$ cat src/rtl/sram_ctrl_pkg.sv
// Shared state encoding and default geometry for the two-port SRAM arbiter/controller.
package sram_ctrl_pkg;

  localparam int unsigned DefaultAw = 18;
  localparam int unsigned DefaultDw = 16;

  typedef enum logic [1:0] {
    StIdle   = 2'd0,
    StSetup  = 2'd1,
    StAccess = 2'd2,
    StTurn   = 2'd3
  } state_e;

endpackage

$ cat src/rtl/sram_arb_ctrl_if.sv
// Requester-side bus of the SRAM controller: two request ports plus shared completion/status.
interface sram_arb_ctrl_if
  import sram_ctrl_pkg::*;
#(
  parameter int unsigned AW = DefaultAw,
  parameter int unsigned DW = DefaultDw
);

  logic          req0;
  logic          req1;
  logic          we0;
  logic          we1;
  logic [AW-1:0] addr0;
  logic [AW-1:0] addr1;
  logic [DW-1:0] wdata0;
  logic [DW-1:0] wdata1;
  logic          ack0;
  logic          ack1;
  logic [DW-1:0] rdata;
  logic          busy;

  modport master (
    output req0, req1, we0, we1, addr0, addr1, wdata0, wdata1,
    input  ack0, ack1, rdata, busy
  );

  modport slave (
    input  req0, req1, we0, we1, addr0, addr1, wdata0, wdata1,
    output ack0, ack1, rdata, busy
  );

endinterface

$ cat src/rtl/rr_arb2.sv
// Two-port round-robin arbiter; a lone requester always wins, ties go to the port not granted last.
module rr_arb2 (
  input  logic       clk,
  input  logic       rst_n,
  input  logic [1:0] req,
  input  logic       advance,
  output logic [1:0] gnt
);

  // Index of the most recent grant; resets to 1 so port 0 wins the first tie.
  logic last_q;

  always_comb begin
    gnt = 2'b00;
    unique case (req)
      2'b01:   gnt = 2'b01;
      2'b10:   gnt = 2'b10;
      2'b11:   gnt = last_q ? 2'b01 : 2'b10;
      default: gnt = 2'b00;
    endcase
  end

  always_ff @(posedge clk or negedge rst_n) begin
    if (!rst_n) begin
      last_q <= 1'b1;
    end else if (advance && (gnt != 2'b00)) begin
      last_q <= gnt[1];
    end
  end

endmodule

$ cat src/rtl/sram_arb_ctrl.sv
// Two-port asynchronous SRAM controller: round-robin grant, then SETUP / ACCESS x N / TURN.
module sram_arb_ctrl
  import sram_ctrl_pkg::*;
#(
  parameter int unsigned ACCESS_CYC = 2,
  parameter int unsigned AW         = DefaultAw,
  parameter int unsigned DW         = DefaultDw
) (
  input  logic           clk,
  input  logic           rst_n,
  sram_arb_ctrl_if.slave bus,
  output logic [AW-1:0]  sram_addr,
  output logic           sram_cs_n,
  output logic           sram_oe_n,
  output logic           sram_we_n,
  output logic [DW-1:0]  sram_d_o,
  output logic           sram_d_oe,
  input  logic [DW-1:0]  sram_d_i
);

  localparam int unsigned    CntW    = $clog2(ACCESS_CYC + 1);
  localparam logic [CntW-1:0] CntLoad = CntW'(ACCESS_CYC - 1);

  state_e          state_q;
  logic [CntW-1:0] cnt_q;
  logic            we_q;
  logic            port_q;
  logic            ack0_q;
  logic            ack1_q;
  logic [DW-1:0]   rdata_q;
  logic [1:0]      gnt;
  logic            advance;

  // Arbitration history only moves when a request is actually accepted in IDLE.
  assign advance = (state_q == StIdle);

  rr_arb2 u_arb (
    .clk     (clk),
    .rst_n   (rst_n),
    .req     ({bus.req1, bus.req0}),
    .advance (advance),
    .gnt     (gnt)
  );

  always_ff @(posedge clk or negedge rst_n) begin
    if (!rst_n) begin
      state_q   <= StIdle;
      cnt_q     <= '0;
      we_q      <= 1'b0;
      port_q    <= 1'b0;
      ack0_q    <= 1'b0;
      ack1_q    <= 1'b0;
      rdata_q   <= '0;
      sram_addr <= '0;
      sram_cs_n <= 1'b1;
      sram_oe_n <= 1'b1;
      sram_we_n <= 1'b1;
      sram_d_o  <= '0;
      sram_d_oe <= 1'b0;
    end else begin
      ack0_q <= 1'b0;
      ack1_q <= 1'b0;
      unique case (state_q)
        StIdle: begin
          if (gnt != 2'b00) begin
            port_q    <= gnt[1];
            we_q      <= gnt[1] ? bus.we1 : bus.we0;
            sram_addr <= gnt[1] ? bus.addr1 : bus.addr0;
            sram_d_o  <= gnt[1] ? bus.wdata1 : bus.wdata0;
            sram_d_oe <= gnt[1] ? bus.we1 : bus.we0;
            sram_cs_n <= 1'b0;
            state_q   <= StSetup;
          end
        end
        StSetup: begin
          cnt_q     <= CntLoad;
          sram_oe_n <= we_q;
          sram_we_n <= !we_q;
          state_q   <= StAccess;
        end
        StAccess: begin
          if (cnt_q == '0) begin
            if (!we_q) begin
              rdata_q <= sram_d_i;
            end
            sram_cs_n <= 1'b1;
            sram_oe_n <= 1'b1;
            sram_we_n <= 1'b1;
            ack0_q    <= !port_q;
            ack1_q    <= port_q;
            state_q   <= StTurn;
          end else begin
            cnt_q <= cnt_q - CntW'(1);
          end
        end
        StTurn: begin
          // Write data was held through TURN; release the bus on the way back to IDLE.
          sram_d_oe <= 1'b0;
          state_q   <= StIdle;
        end
        default: state_q <= StIdle;
      endcase
    end
  end

  assign bus.ack0  = ack0_q;
  assign bus.ack1  = ack1_q;
  assign bus.rdata = rdata_q;
  assign bus.busy  = (state_q != StIdle);

endmodule

$ cat src/flat_wrapper.sv
// flat-port wrapper written by rule: the top's interface ports become plain ports
module sram_arb_ctrl_flat import sram_ctrl_pkg::*;
#(
  parameter int unsigned ACCESS_CYC = 2,
  parameter int unsigned AW         = DefaultAw,
  parameter int unsigned DW         = DefaultDw
)
  (clk, rst_n, sram_addr, sram_cs_n, sram_oe_n, sram_we_n, sram_d_o, sram_d_oe, sram_d_i, bus_req0, bus_req1, bus_we0, bus_we1, bus_addr0, bus_addr1, bus_wdata0, bus_wdata1, bus_ack0, bus_ack1, bus_rdata, bus_busy);
  sram_arb_ctrl_if #(.AW(AW), .DW(DW)) bus_i ();
  input  logic clk;
  input  logic rst_n;
  output logic [AW-1:0] sram_addr;
  output logic sram_cs_n;
  output logic sram_oe_n;
  output logic sram_we_n;
  output logic [DW-1:0] sram_d_o;
  output logic sram_d_oe;
  input  logic [DW-1:0] sram_d_i;
  input wire logic [$bits(bus_i.req0)-1:0] bus_req0;
  input wire logic [$bits(bus_i.req1)-1:0] bus_req1;
  input wire logic [$bits(bus_i.we0)-1:0] bus_we0;
  input wire logic [$bits(bus_i.we1)-1:0] bus_we1;
  input wire logic [$bits(bus_i.addr0)-1:0] bus_addr0;
  input wire logic [$bits(bus_i.addr1)-1:0] bus_addr1;
  input wire logic [$bits(bus_i.wdata0)-1:0] bus_wdata0;
  input wire logic [$bits(bus_i.wdata1)-1:0] bus_wdata1;
  output wire logic [$bits(bus_i.ack0)-1:0] bus_ack0;
  output wire logic [$bits(bus_i.ack1)-1:0] bus_ack1;
  output wire logic [$bits(bus_i.rdata)-1:0] bus_rdata;
  output wire logic [$bits(bus_i.busy)-1:0] bus_busy;
  assign bus_i.req0 = bus_req0;
  assign bus_i.req1 = bus_req1;
  assign bus_i.we0 = bus_we0;
  assign bus_i.we1 = bus_we1;
  assign bus_i.addr0 = bus_addr0;
  assign bus_i.addr1 = bus_addr1;
  assign bus_i.wdata0 = bus_wdata0;
  assign bus_i.wdata1 = bus_wdata1;
  assign bus_ack0 = bus_i.ack0;
  assign bus_ack1 = bus_i.ack1;
  assign bus_rdata = bus_i.rdata;
  assign bus_busy = bus_i.busy;
  sram_arb_ctrl #(.ACCESS_CYC(ACCESS_CYC), .AW(AW), .DW(DW)) u_core (.clk(clk), .rst_n(rst_n), .bus(bus_i), .sram_addr(sram_addr), .sram_cs_n(sram_cs_n), .sram_oe_n(sram_oe_n), .sram_we_n(sram_we_n), .sram_d_o(sram_d_o), .sram_d_oe(sram_d_oe), .sram_d_i(sram_d_i));
endmodule
$ cat config.mk
export PLATFORM = ihp-sg13g2
export DESIGN_NAME = sram_arb_ctrl_flat
export DESIGN_NICKNAME = d
export VERILOG_FILES = /design/src/rtl/sram_ctrl_pkg.sv /design/src/rtl/sram_arb_ctrl_if.sv /design/src/rtl/rr_arb2.sv /design/src/rtl/sram_arb_ctrl.sv /design/src/flat_wrapper.sv
export SDC_FILE = /design/constraint.sdc
export NUM_CORES = 1
export LEC_CHECK = 0
export ABC_AREA = 0
export BUFFER_PORTS_ARGS = -buffer_cell sg13g2_buf_2
export CORE_MARGIN = 20
export CORE_UTILIZATION = 46
export CTS_CLUSTER_DIAMETER = 30
export DETAILED_ROUTE_END_ITERATION = 10
export HOLD_SLACK_MARGIN = 0.02
export PLACE_DENSITY = 0.81
export SYNTH_ARGS = -nofsm -noshare
export SYNTH_HDL_FRONTEND = slang
export SYNTH_SLANG_ARGS = --single-unit
$ cat constraint.sdc
create_clock -name clk -period 1.1 [get_ports clk]
set_input_delay 0.22 -clock clk [delete_from_list [all_inputs] [get_ports clk]]
set_output_delay 0.22 -clock clk [all_outputs]
set_load 0.005 [all_outputs]
==> results of run 1 <==
-- final cells by class --
type	instances	area, sq um	share of cell area (%)
clock inverter	1	5.44	0.0808
multi-input combinational	151	1480	21.9
sequential	63	3090	45.8
inverter	6	32.7	0.485
clock buffer	17	392	5.82
timing repair buffer	187	1740	25.9
-- power by group --
part / internal [W] / total, W / switching (W)
combinational: 0.00138 / 0.00253 / 0.00115
clock: 0.00109 / 0.00170 / 0.000601
sequential: 0.00462 / 0.00497 / 0.000345
-- critical path: stages (launching register included) --
cell and delay [ps]:
dfrbpq_2 200, nor2_2 90, buf_2 100, inv_1 30, buf_2 80
-- cells by family (layout without fill, tap and decap cells) --
| kind of cell | count (synthesis) | after routing | synth area share, % |
|---|---|---|---|
| AO/OA/AOI/OAI | 43 | 43 | 9.70 |
| XOR/XNOR | 1 | 1 | 0.305 |
| buffers and inverters | 22 | 211 | 4.19 |
| flip-flops | 63 | 63 | 64.9 |
| multiplexers | 16 | 16 | 6.33 |
| AND/OR/NAND/NOR | 91 | 91 | 14.6 |
-- per-layer routing --
layer | up-vias | GRT usage (%)
Metal3 | 27 | 12.4
Metal4 | 0 | 0
Metal2 | 1027 | 21.1
Metal5 | - | 0
Metal1 | 1234 | -
-- path summary, 6_finish.rpt --
check / to / startpoint / depth (start not counted) / slack, ps
min in group asynchronous: u_core.sram_addr[15]$_DFFE_PN0P_ / rst_n / 1 / 130
max in group asynchronous: u_core.sram_d_o[0]$_DFFE_PN0P_ / rst_n / 2 / 690
worst max-delay path: bus_busy / u_core.state_q[0]$_DFFE_PN0P_ / 4 / 60
worst max register to register: u_core.bus.rdata[5]$_DFFE_PN0P_ / u_core.state_q[0]$_DFFE_PN0P_ / 5 / 60
worst min-delay path: u_core.bus.rdata[14]$_DFFE_PN0P_ / sram_d_i[14] / 2 / 80
worst min register to register: u_core.bus.ack0$_DFF_PN0_ / u_core.port_q$_DFFE_PN0P_ / 1 / 270
-- metrics by stage --
stage	hold slack [ps]	total power [W]	TNS, ps
global route	56.3	0.00968	-27.9
finish	82.2	0.00919	0
floorplan	243	0.00616	0
CTS	70.5	0.00923	0
global placement	259	0.00740	0
detailed placement	265	0.00752	0
-- state kept, by name, indices dropped and copies added, names as in the netlist --
name	flops
u_core.port_q	1
u_core.bus.ack0	1
u_core.sram_oe_n	1
u_core.sram_d_oe	1
u_core.sram_we_n	1
u_core.sram_addr	18
u_core.u_arb.last_q	1
u_core.sram_d_o	16
u_core.bus.rdata	16
u_core.bus.ack1	1
u_core.cnt_q	2
u_core.state_q	2
u_core.we_q	1
u_core.sram_cs_n	1
-- Yosys cell counts, types with 2 or more instances --
cell | count | share of area [%]
a21o_1 | 2 | 0.53
a22oi_1 | 36 | 8.2
and3_1 | 2 | 0.53
buf_1 | 5 | 0.76
buf_2 | 7 | 1.3
buf_4 | 3 | 0.92
dfrbpq_1 | 63 | 65
inv_1 | 6 | 0.69
mux2_1 | 10 | 3.8
mux2_2 | 6 | 2.5
nand2_1 | 77 | 12
nand2b_1 | 3 | 0.57
nand3_1 | 3 | 0.57
nor2_1 | 3 | 0.46
nor2_2 | 2 | 0.46
o21ai_1 | 4 | 0.76
-- what timing repair did --
| action | 4_1_cts | 5_1_grt |
|---|---|---|
| hold buffers | 0 | 0 |
| gates resized for setup | 1 | 7 |
| setup buffers | 0 | 2 |
| endpoints found under the setup margin | 7 | 25 |
| pin swaps | 0 | 3 |
==> summary.txt, run 1 <==
status - finished, violations left
failing checks - fanout limit
Metal3 wire len - 4970 microns
initial core utilization - 47.8%
Final period util - 94.4%
CP required - 880 ps
average wire per standard cell - 27.3 microns
IR drop worst, VDD - 17100 uV
crit start category - flop
Die Wd - 142 microns
total grt overflow - 0
RSZ-0062 raised after global routing - true
sequential share of the synthesized area - 64.9%
most common cell after layout, fill and taps aside - buf_2
number of max-cap violations - 0
P_leak - 254 nW
max_slew headroom - 91.6%
TritonCTS Buffers - 17
Tightest Pin Transition - 211 ps
initial antenna violation count - 0
deepest clock path buffer count - 2
max-fanout violation count - 1
power per cell area - 1360 nW/um^2
CTS tree - done
fin worst setup slack - 61.7 ps
final RePlAce weighted congestion - 0.599
Post-Route Utilization - 67.7%
Ant. Diodes - 0
Yosys reg bits - 63
gate count of the mapped netlist - 236
htree depth - 4
DR WL Metal4 - 144 microns
global-route wire length before repair - 17400 microns
Layout area overhead - 41.6%
commonest non-fill, non-tap cells in the layout - 160 x buf_2, 77 x nand2_1, 62 x dfrbpq_1
Worst setup EP type - output pin
clock sinks - 63
CP max FO - 4
Setup Skew - 3.89 ps
Max Used Layer - Metal4
Die Y - 142 microns
IO Pins - 147
Pre-antenna DRT Iters - 4
design area - 6740 sq um
worst hold path class - in -> reg
layout cell share with drive strength beyond 1 - 46.4%
mapped cell area - 4760 sq um
largest net degree at the start of global routing - 17
Avg Cell Area, Syn - 20.2 sq um
DR iter-0 viols - 110
Port Buffers - 146
Root Driver - buf_4
post-route Metal2 wirelength - 6490 microns
# setup viols final - 0
latest clock arrival within the worst-skew pair - 330 ps
Distinct cells, synth - 20
final worst path period need - 1040 ps
TAP cells - 0
CP arrival - 820 ps
core box area - 9950 sq um
Core Rows - 26
Detailed Place HPWL - 9690 microns
pre-CTS WS - 3.64 ps
pins over their slew limit - 0
synthesized net count - 326
Reg clk slew, reported paths - 30 ps
Post-Layout Cell Count - 425
Final ANT Viol Nets - 0
DRT Wirelength - 11600 microns
via count - 2288
yosys warns - 1
All-Layer GR Usage - 8.12%
fill count - 480
WS Path Type - reg -> out
Placed Instance Area - 6310 sq um
fmax - 963 MHz
Final Hold Violating Endpoints - 0
# DRC - 0
die footprint - 20100 sq um
Vias/cell - 5.38
Post-synth top flop - dfrbpq_1
Nets - 516
# placed instances - 405
vias in the first global route - 2466
Power figures use the tool's default switching activity.
==> run 2: changes to the inputs <==
- ABC_AREA: 0 -> 1
- CORE_UTILIZATION: 46 -> 49
- CTS_CLUSTER_SIZE: unset -> 4
- PLACE_DENSITY: 0.81 -> 0.82
==> run 2 against run 1 <==
Effect of this change: the flow still finishes with violations (fanout limit); core utilization rose by 0.49 points; clock power about the same; sequential power about the same; synthesized cell count rose by 37%; wire length grew 22%; via count rose by 29%; hold slack lost 18 ps; sequential cell count stayed put; design area is 8.6% higher; sequential share of layout area decreased by 3.6 points; area after synthesis increased by 15%; total power grew 4.4%; critical path type is now reg -> reg; critical endpoint is now u_core.bus.rdata[0]$_DFFE_PN0P_; highest routed layer unchanged.
==> summary.txt, run 2 <==
status - finished, violations left
failing checks - fanout limit
CP max FO - 8
# setup viols final - 0
CP top delay family - simple AND/OR/NAND/NOR gates
CTS tree - done
design area - 7310 sq um
All-Layer GR Usage - 8.82%
max-fanout violation count - 1
P_leak - 266 nW
Ant. Diodes - 0
Tightest Pin Transition - 251 ps
core box area - 10700 sq um
TNS Setup - 0 ps
Core Rows - 27
vias in the first global route - 3049
Final ANT Viol Nets - 0
Avg Cell Area, Syn - 16.9 sq um
mapped cell area - 5460 sq um
Final Hold Violating Endpoints - 0
CP arrival - 1230 ps
initial core utilization - 50.9%
slowest stage delay, CP - 250 ps
Root Driver - buf_4
Top reg by flops - u_core.sram_addr
Sequential Power Share - 52.1%
Final period util - 94.3%
Clk pwr share - 17.8%
leading area contributor after synthesis - dfrbpq_1
via count - 2941
global-route wire length before repair - 20600 microns
top-count cell post-synth - nand3_1
sequential share of the synthesized area - 56.5%
Reg clk slew, reported paths - 30 ps
Distinct cells, synth - 18
yosys warns - 1
htree depth - 4
worst hold path class - in -> reg
Vias/cell - 5.73
gate count of the mapped netlist - 323
most common cell after layout, fill and taps aside - buf_2
Worst setup EP type - flop
R2R Setup Slk - 60 ps
initial antenna violation count - 0
WS Path Type - reg -> reg
DRT Wirelength - 14100 microns
Die Y - 146 microns
Post-synth top cells - 72 x nand3_1, 63 x dfrbpq_1, 57 x nand2_1
Post-synth top flop - dfrbpq_1
Port Buffers - 146
Pre-antenna DRT Iters - 4
# DRC - 0
die footprint - 21200 sq um
Detailed Place HPWL - 11400 microns
Comb power frac - 30.1%
Yosys reg bits - 63
fmax - 964 MHz
IO Pins - 147
sw power - 0.00252 W
TAP cells - 0
Largest register FFs - 18
Die Wd - 146 microns
clock sinks - 63
pins over their slew limit - 0
average wire per standard cell - 27.5 microns
commonest non-fill, non-tap cells in the layout - 162 x buf_2, 72 x nand3_1, 63 x dfrbpq_1
internal power - 0.00708 W
CP required - 1290 ps
number of max-cap violations - 0
RSZ-0062 raised after global routing - false
IR drop worst, VDD - 17800 uV
Synth area leaders - dfrbpq_1 57%, nand3_1 12%, nand2_1 7.6%
DR iter-0 viols - 192
max_slew headroom - 90.0%
final RePlAce weighted congestion - 0.597
layout cell share with drive strength beyond 1 - 38.4%
Placed Instance Area - 6860 sq um
Nets - 604
final worst path period need - 1040 ps
crit start category - flop
Crit-path slowest cell - dfrbpq_1
largest net degree at the start of global routing - 17
total grt overflow - 0
power per cell area - 1310 nW/um^2
Setup Skew - 2.58 ps
CP Cell Sequence - inv_4, nor2_2, nand2_2, nor2_2, buf_2, nand2_1, o21ai_1
Layout area overhead - 33.9%
TritonCTS Buffers - 17
switching share of power - 26.2%
latest clock arrival within the worst-skew pair - 320 ps
synthesized net count - 413
Most common cell on crit path - nor2_2
deepest clock path buffer count - 2
worst path bufs/invs - 2
top cell type's share of synthesized area - 56.5%
-- run 2: changes by cell type in the layout (fill, tap and decap cells not counted), sizes merged, moves of 14 or more --
cell	previous run	this run
a22oi	36	0
inv	7	26
mux2	16	0
nand2	77	63
nand3	3	72
nand4	0	35
o21ai	4	20
-- run 2: final cells by class --
type	count	area (sq um)
clock buffers	17	392
clock inverters	1	5.44
fillers	523	3410
inverters	25	142
multi-input cells	207	1850
flip-flops and latches	63	3090
repair buffers	200	1840
-- run 2: worst paths after layout --
kind / startpoint / cells past startpoint / to
min reg2reg: u_core.port_q$_DFFE_PN0P_ / 1 / u_core.bus.ack0$_DFF_PN0_
min: sram_d_i[13] / 3 / u_core.bus.rdata[13]$_DFFE_PN0P_
max in group asynchronous: rst_n / 4 / u_core.sram_addr[1]$_DFFE_PN0P_
max: u_core.state_q[1]$_DFFE_PN0P_ / 7 / u_core.bus.rdata[0]$_DFFE_PN0P_
min in group asynchronous: rst_n / 1 / u_core.sram_addr[13]$_DFFE_PN0P_
max reg2reg: u_core.state_q[1]$_DFFE_PN0P_ / 7 / u_core.bus.rdata[0]$_DFFE_PN0P_
-- run 2: power groups by stage --
stage | Sequential (W) | Clock [W] | Combinational [W]
5_1_grt | 0.00507 | 0.00181 | 0.00319
3_3_place_gp | 0.00500 | 0 | 0.00272
2_1_floorplan | 0.00497 | 0 | 0.00159
6_report | 0.00500 | 0.00171 | 0.00289
3_5_place_dp | 0.00501 | 0 | 0.00283
4_1_cts | 0.00500 | 0.00173 | 0.00284
-- run 2: stage by stage --
stage	power [W]	setup WS (ps)	hold slack, ps	util (%)	std cells
finish	0.00959	62.5	64.2	68.2	513
detailed placement	0.00785	17.4	261	64.0	492
global route	0.0101	1.49	50.0	68.2	513
floorplan	0.00656	223	243	-	323
CTS	0.00957	33.6	48.7	67.7	510
global placement	0.00772	44.7	255	63.9	491
-- run 2: cells by family after synthesis --
family	Yosys count	share of synthesized area [%]
simple gates	184	29.9
flops	63	56.5
buf+inv	53	9.73
compound gates	23	3.82
-- run 2: timing repair --
action,in CTS,in global routing
gates resized for setup,1,12
hold buffers,0,0
setup buffers,0,3
setup endpoints to repair,1,41
pin swaps,0,1
cloned,0,0
-- run 2: worst register-to-register path, stage delays in order, from the launching register on --
cell and delay, ps:
dfrbpq_1 250, inv_4 50, nor2_2 70, nand2_2 60
nor2_2 170, buf_2 180, nand2_1 80, o21ai_1 50
-- run 2: metal layers --
metal	routed length [microns]	up-vias	global-route usage (%)	part of all wire (%)
Metal4	334	0	0	2.4
Metal3	6510	66	14.3	46
Metal1	-	1538	-	-
Metal5	0	-	0	0
Metal2	7280	1337	21.9	52
==> run 3: changes to the inputs <==
- CORE_UTILIZATION: 49 -> 52
- PLACE_DENSITY: 0.82 -> 0.87
- clock period: 1.1 -> 1.3 ns (I/O delays scaled with it)
==> run 3 against run 2 <==
Effect of this change: the flow still finishes with violations (fanout limit); global-route usage increased by 0.63 points; first-iteration DRC count decreased by 7.8%; clock power decreased by 16%; core utilization increased by 4.1 points; final cell count increased by 0.58%; combinational power decreased by 17%; via count increased by 3.2%; sequential power decreased by 15%.
==> summary.txt, run 3 (synthesis gave the netlist of run 2 again) <==
status - finished, violations left
failing checks - fanout limit
total grt overflow - 0
TNS Setup - 0 ps
Die Wd - 142 microns
DR iter-0 viols - 177
Final period util - 89.1%
post-CTS resize count - 0
crit start category - flop
Metal3 wire len - 6130 microns
Largest register FFs - 18
worst hold path class - in -> reg
latest clock arrival within the worst-skew pair - 320 ps
CP max FO - 8
Pre-antenna DRT Iters - 4
hold buffer count at cts - 0
Setup Skew - 2.66 ps
fin worst setup slack - 142 ps
CP arrival - 1360 ps
core box area - 10000 sq um
All-Layer GR Usage - 9.45%
# DRC - 0
CP required - 1510 ps
max_slew headroom - 90.8%
commonest non-fill, non-tap cells in the layout - 153 x buf_2, 72 x nand3_1, 63 x dfrbpq_1
final RePlAce weighted congestion - 0.575
clock sinks - 63
TritonCTS Buffers - 17
Vias/cell - 5.88
total setup buffers inserted after CTS - 0
IO Pins - 147
WS Path Type - reg -> reg
fmax - 863 MHz
P_leak - 226 nW
TAP cells - 0
Detailed Place HPWL - 11600 microns
WHS - 100 ps
die footprint - 20300 sq um
Final Hold Violating Endpoints - 0
htree depth - 4
vias in the first global route - 3107
initial core utilization - 54.4%
Root Driver - buf_4
Ant. Diodes - 0
number of max-cap violations - 0
post-route Metal2 wirelength - 6930 microns
RSZ-0062 raised after global routing - false
average wire per standard cell - 26.9 microns
Port Buffers - 146
IR drop worst, VDD - 18700 uV
Tightest Pin Transition - 229 ps
layout cell share with drive strength beyond 1 - 35.7%
# setup viols final - 0
pins over their slew limit - 0
via count - 3036
largest net degree at the start of global routing - 17
Worst setup EP type - flop
CTS tree - done
Core Rows - 26
Top reg by flops - u_core.sram_addr
Nets - 607
final worst path period need - 1160 ps
Final ANT Viol Nets - 0
Die Y - 142 microns
Final Total Pwr - 0.00805 W
Reg clk slew, reported paths - 30 ps
fill count - 468
max-fanout violation count - 1
initial antenna violation count - 0
Layout area overhead - 32.9%
DR WL Metal4 - 803 microns
DRT Wirelength - 13900 microns
cell depth of the worst min-delay path - 3
most common cell after layout, fill and taps aside - buf_2
global-route wire length before repair - 20700 microns
Post-Route Utilization - 72.2%
pre-CTS WS - 62.0 ps
worst r2r path cells - 6
deepest clock path buffer count - 2
power per cell area - 1110 nW/um^2
run 3: changes by cell type in the layout (fill, tap and decap cells not counted), sizes merged:
cell,before,now
buf,217,220
run 3: worst max-delay path: stages (launching register included):
cell	delay, ps
dfrbpq_1	210
inv_1	80
nand2_1	100
nor2_1	200
buf_1	240
nand3_1	140
nand3_1	60
run 3: layer usage:
metal	track usage, %	share of wire (%)	vias to the layer above
Metal3	14.5	44	115
Metal5	0	0.022	-
Metal4	0.816	5.8	2
Metal1	-	-	1550
Metal2	23.7	50	1369
run 3: final timing paths:
kind	startpoint	endpoint	slack (ps)
worst max-delay path	u_core.state_q[0]$_DFFE_PN0P_	u_core.sram_addr[8]$_DFFE_PN0P_	140
worst min-delay path	sram_d_i[4]	u_core.bus.rdata[4]$_DFFE_PN0P_	100
worst max register to register	u_core.state_q[0]$_DFFE_PN0P_	u_core.sram_addr[8]$_DFFE_PN0P_	140
worst min register to register	u_core.cnt_q[1]$_DFFE_PN0P_	u_core.cnt_q[1]$_DFFE_PN0P_	280
max in group asynchronous	rst_n	u_core.sram_d_o[4]$_DFFE_PN0P_	750
min in group asynchronous	rst_n	u_core.sram_addr[10]$_DFFE_PN0P_	270
run 3: per-stage QoR:
step,area [sq um],cells
6_report,7260,516
5_1_grt,7260,516
4_1_cts,7260,516
3_5_place_dp,6860,498
3_3_place_gp,6860,498
2_1_floorplan,5460,323
run 3: layout make-up:
class,instances,area (sq um),area share (%)
sequential,63,3090,42.5
inverter,25,142,1.95
multi-input combinational,207,1840,25.4
timing repair buffer,203,1790,24.7
clock inverter,1,5.44,0.0750
clock buffer,17,392,5.40
run 3: report_power, final:
| part | switching, W | total (W) | internal, W |
|---|---|---|---|
| Sequential | 0.000313 | 0.00423 | 0.00392 |
| Combinational | 0.00128 | 0.00239 | 0.00111 |
| Clock | 0.000509 | 0.00144 | 0.000926 |
| Total | 0.00210 | 0.00805 | 0.00595 |
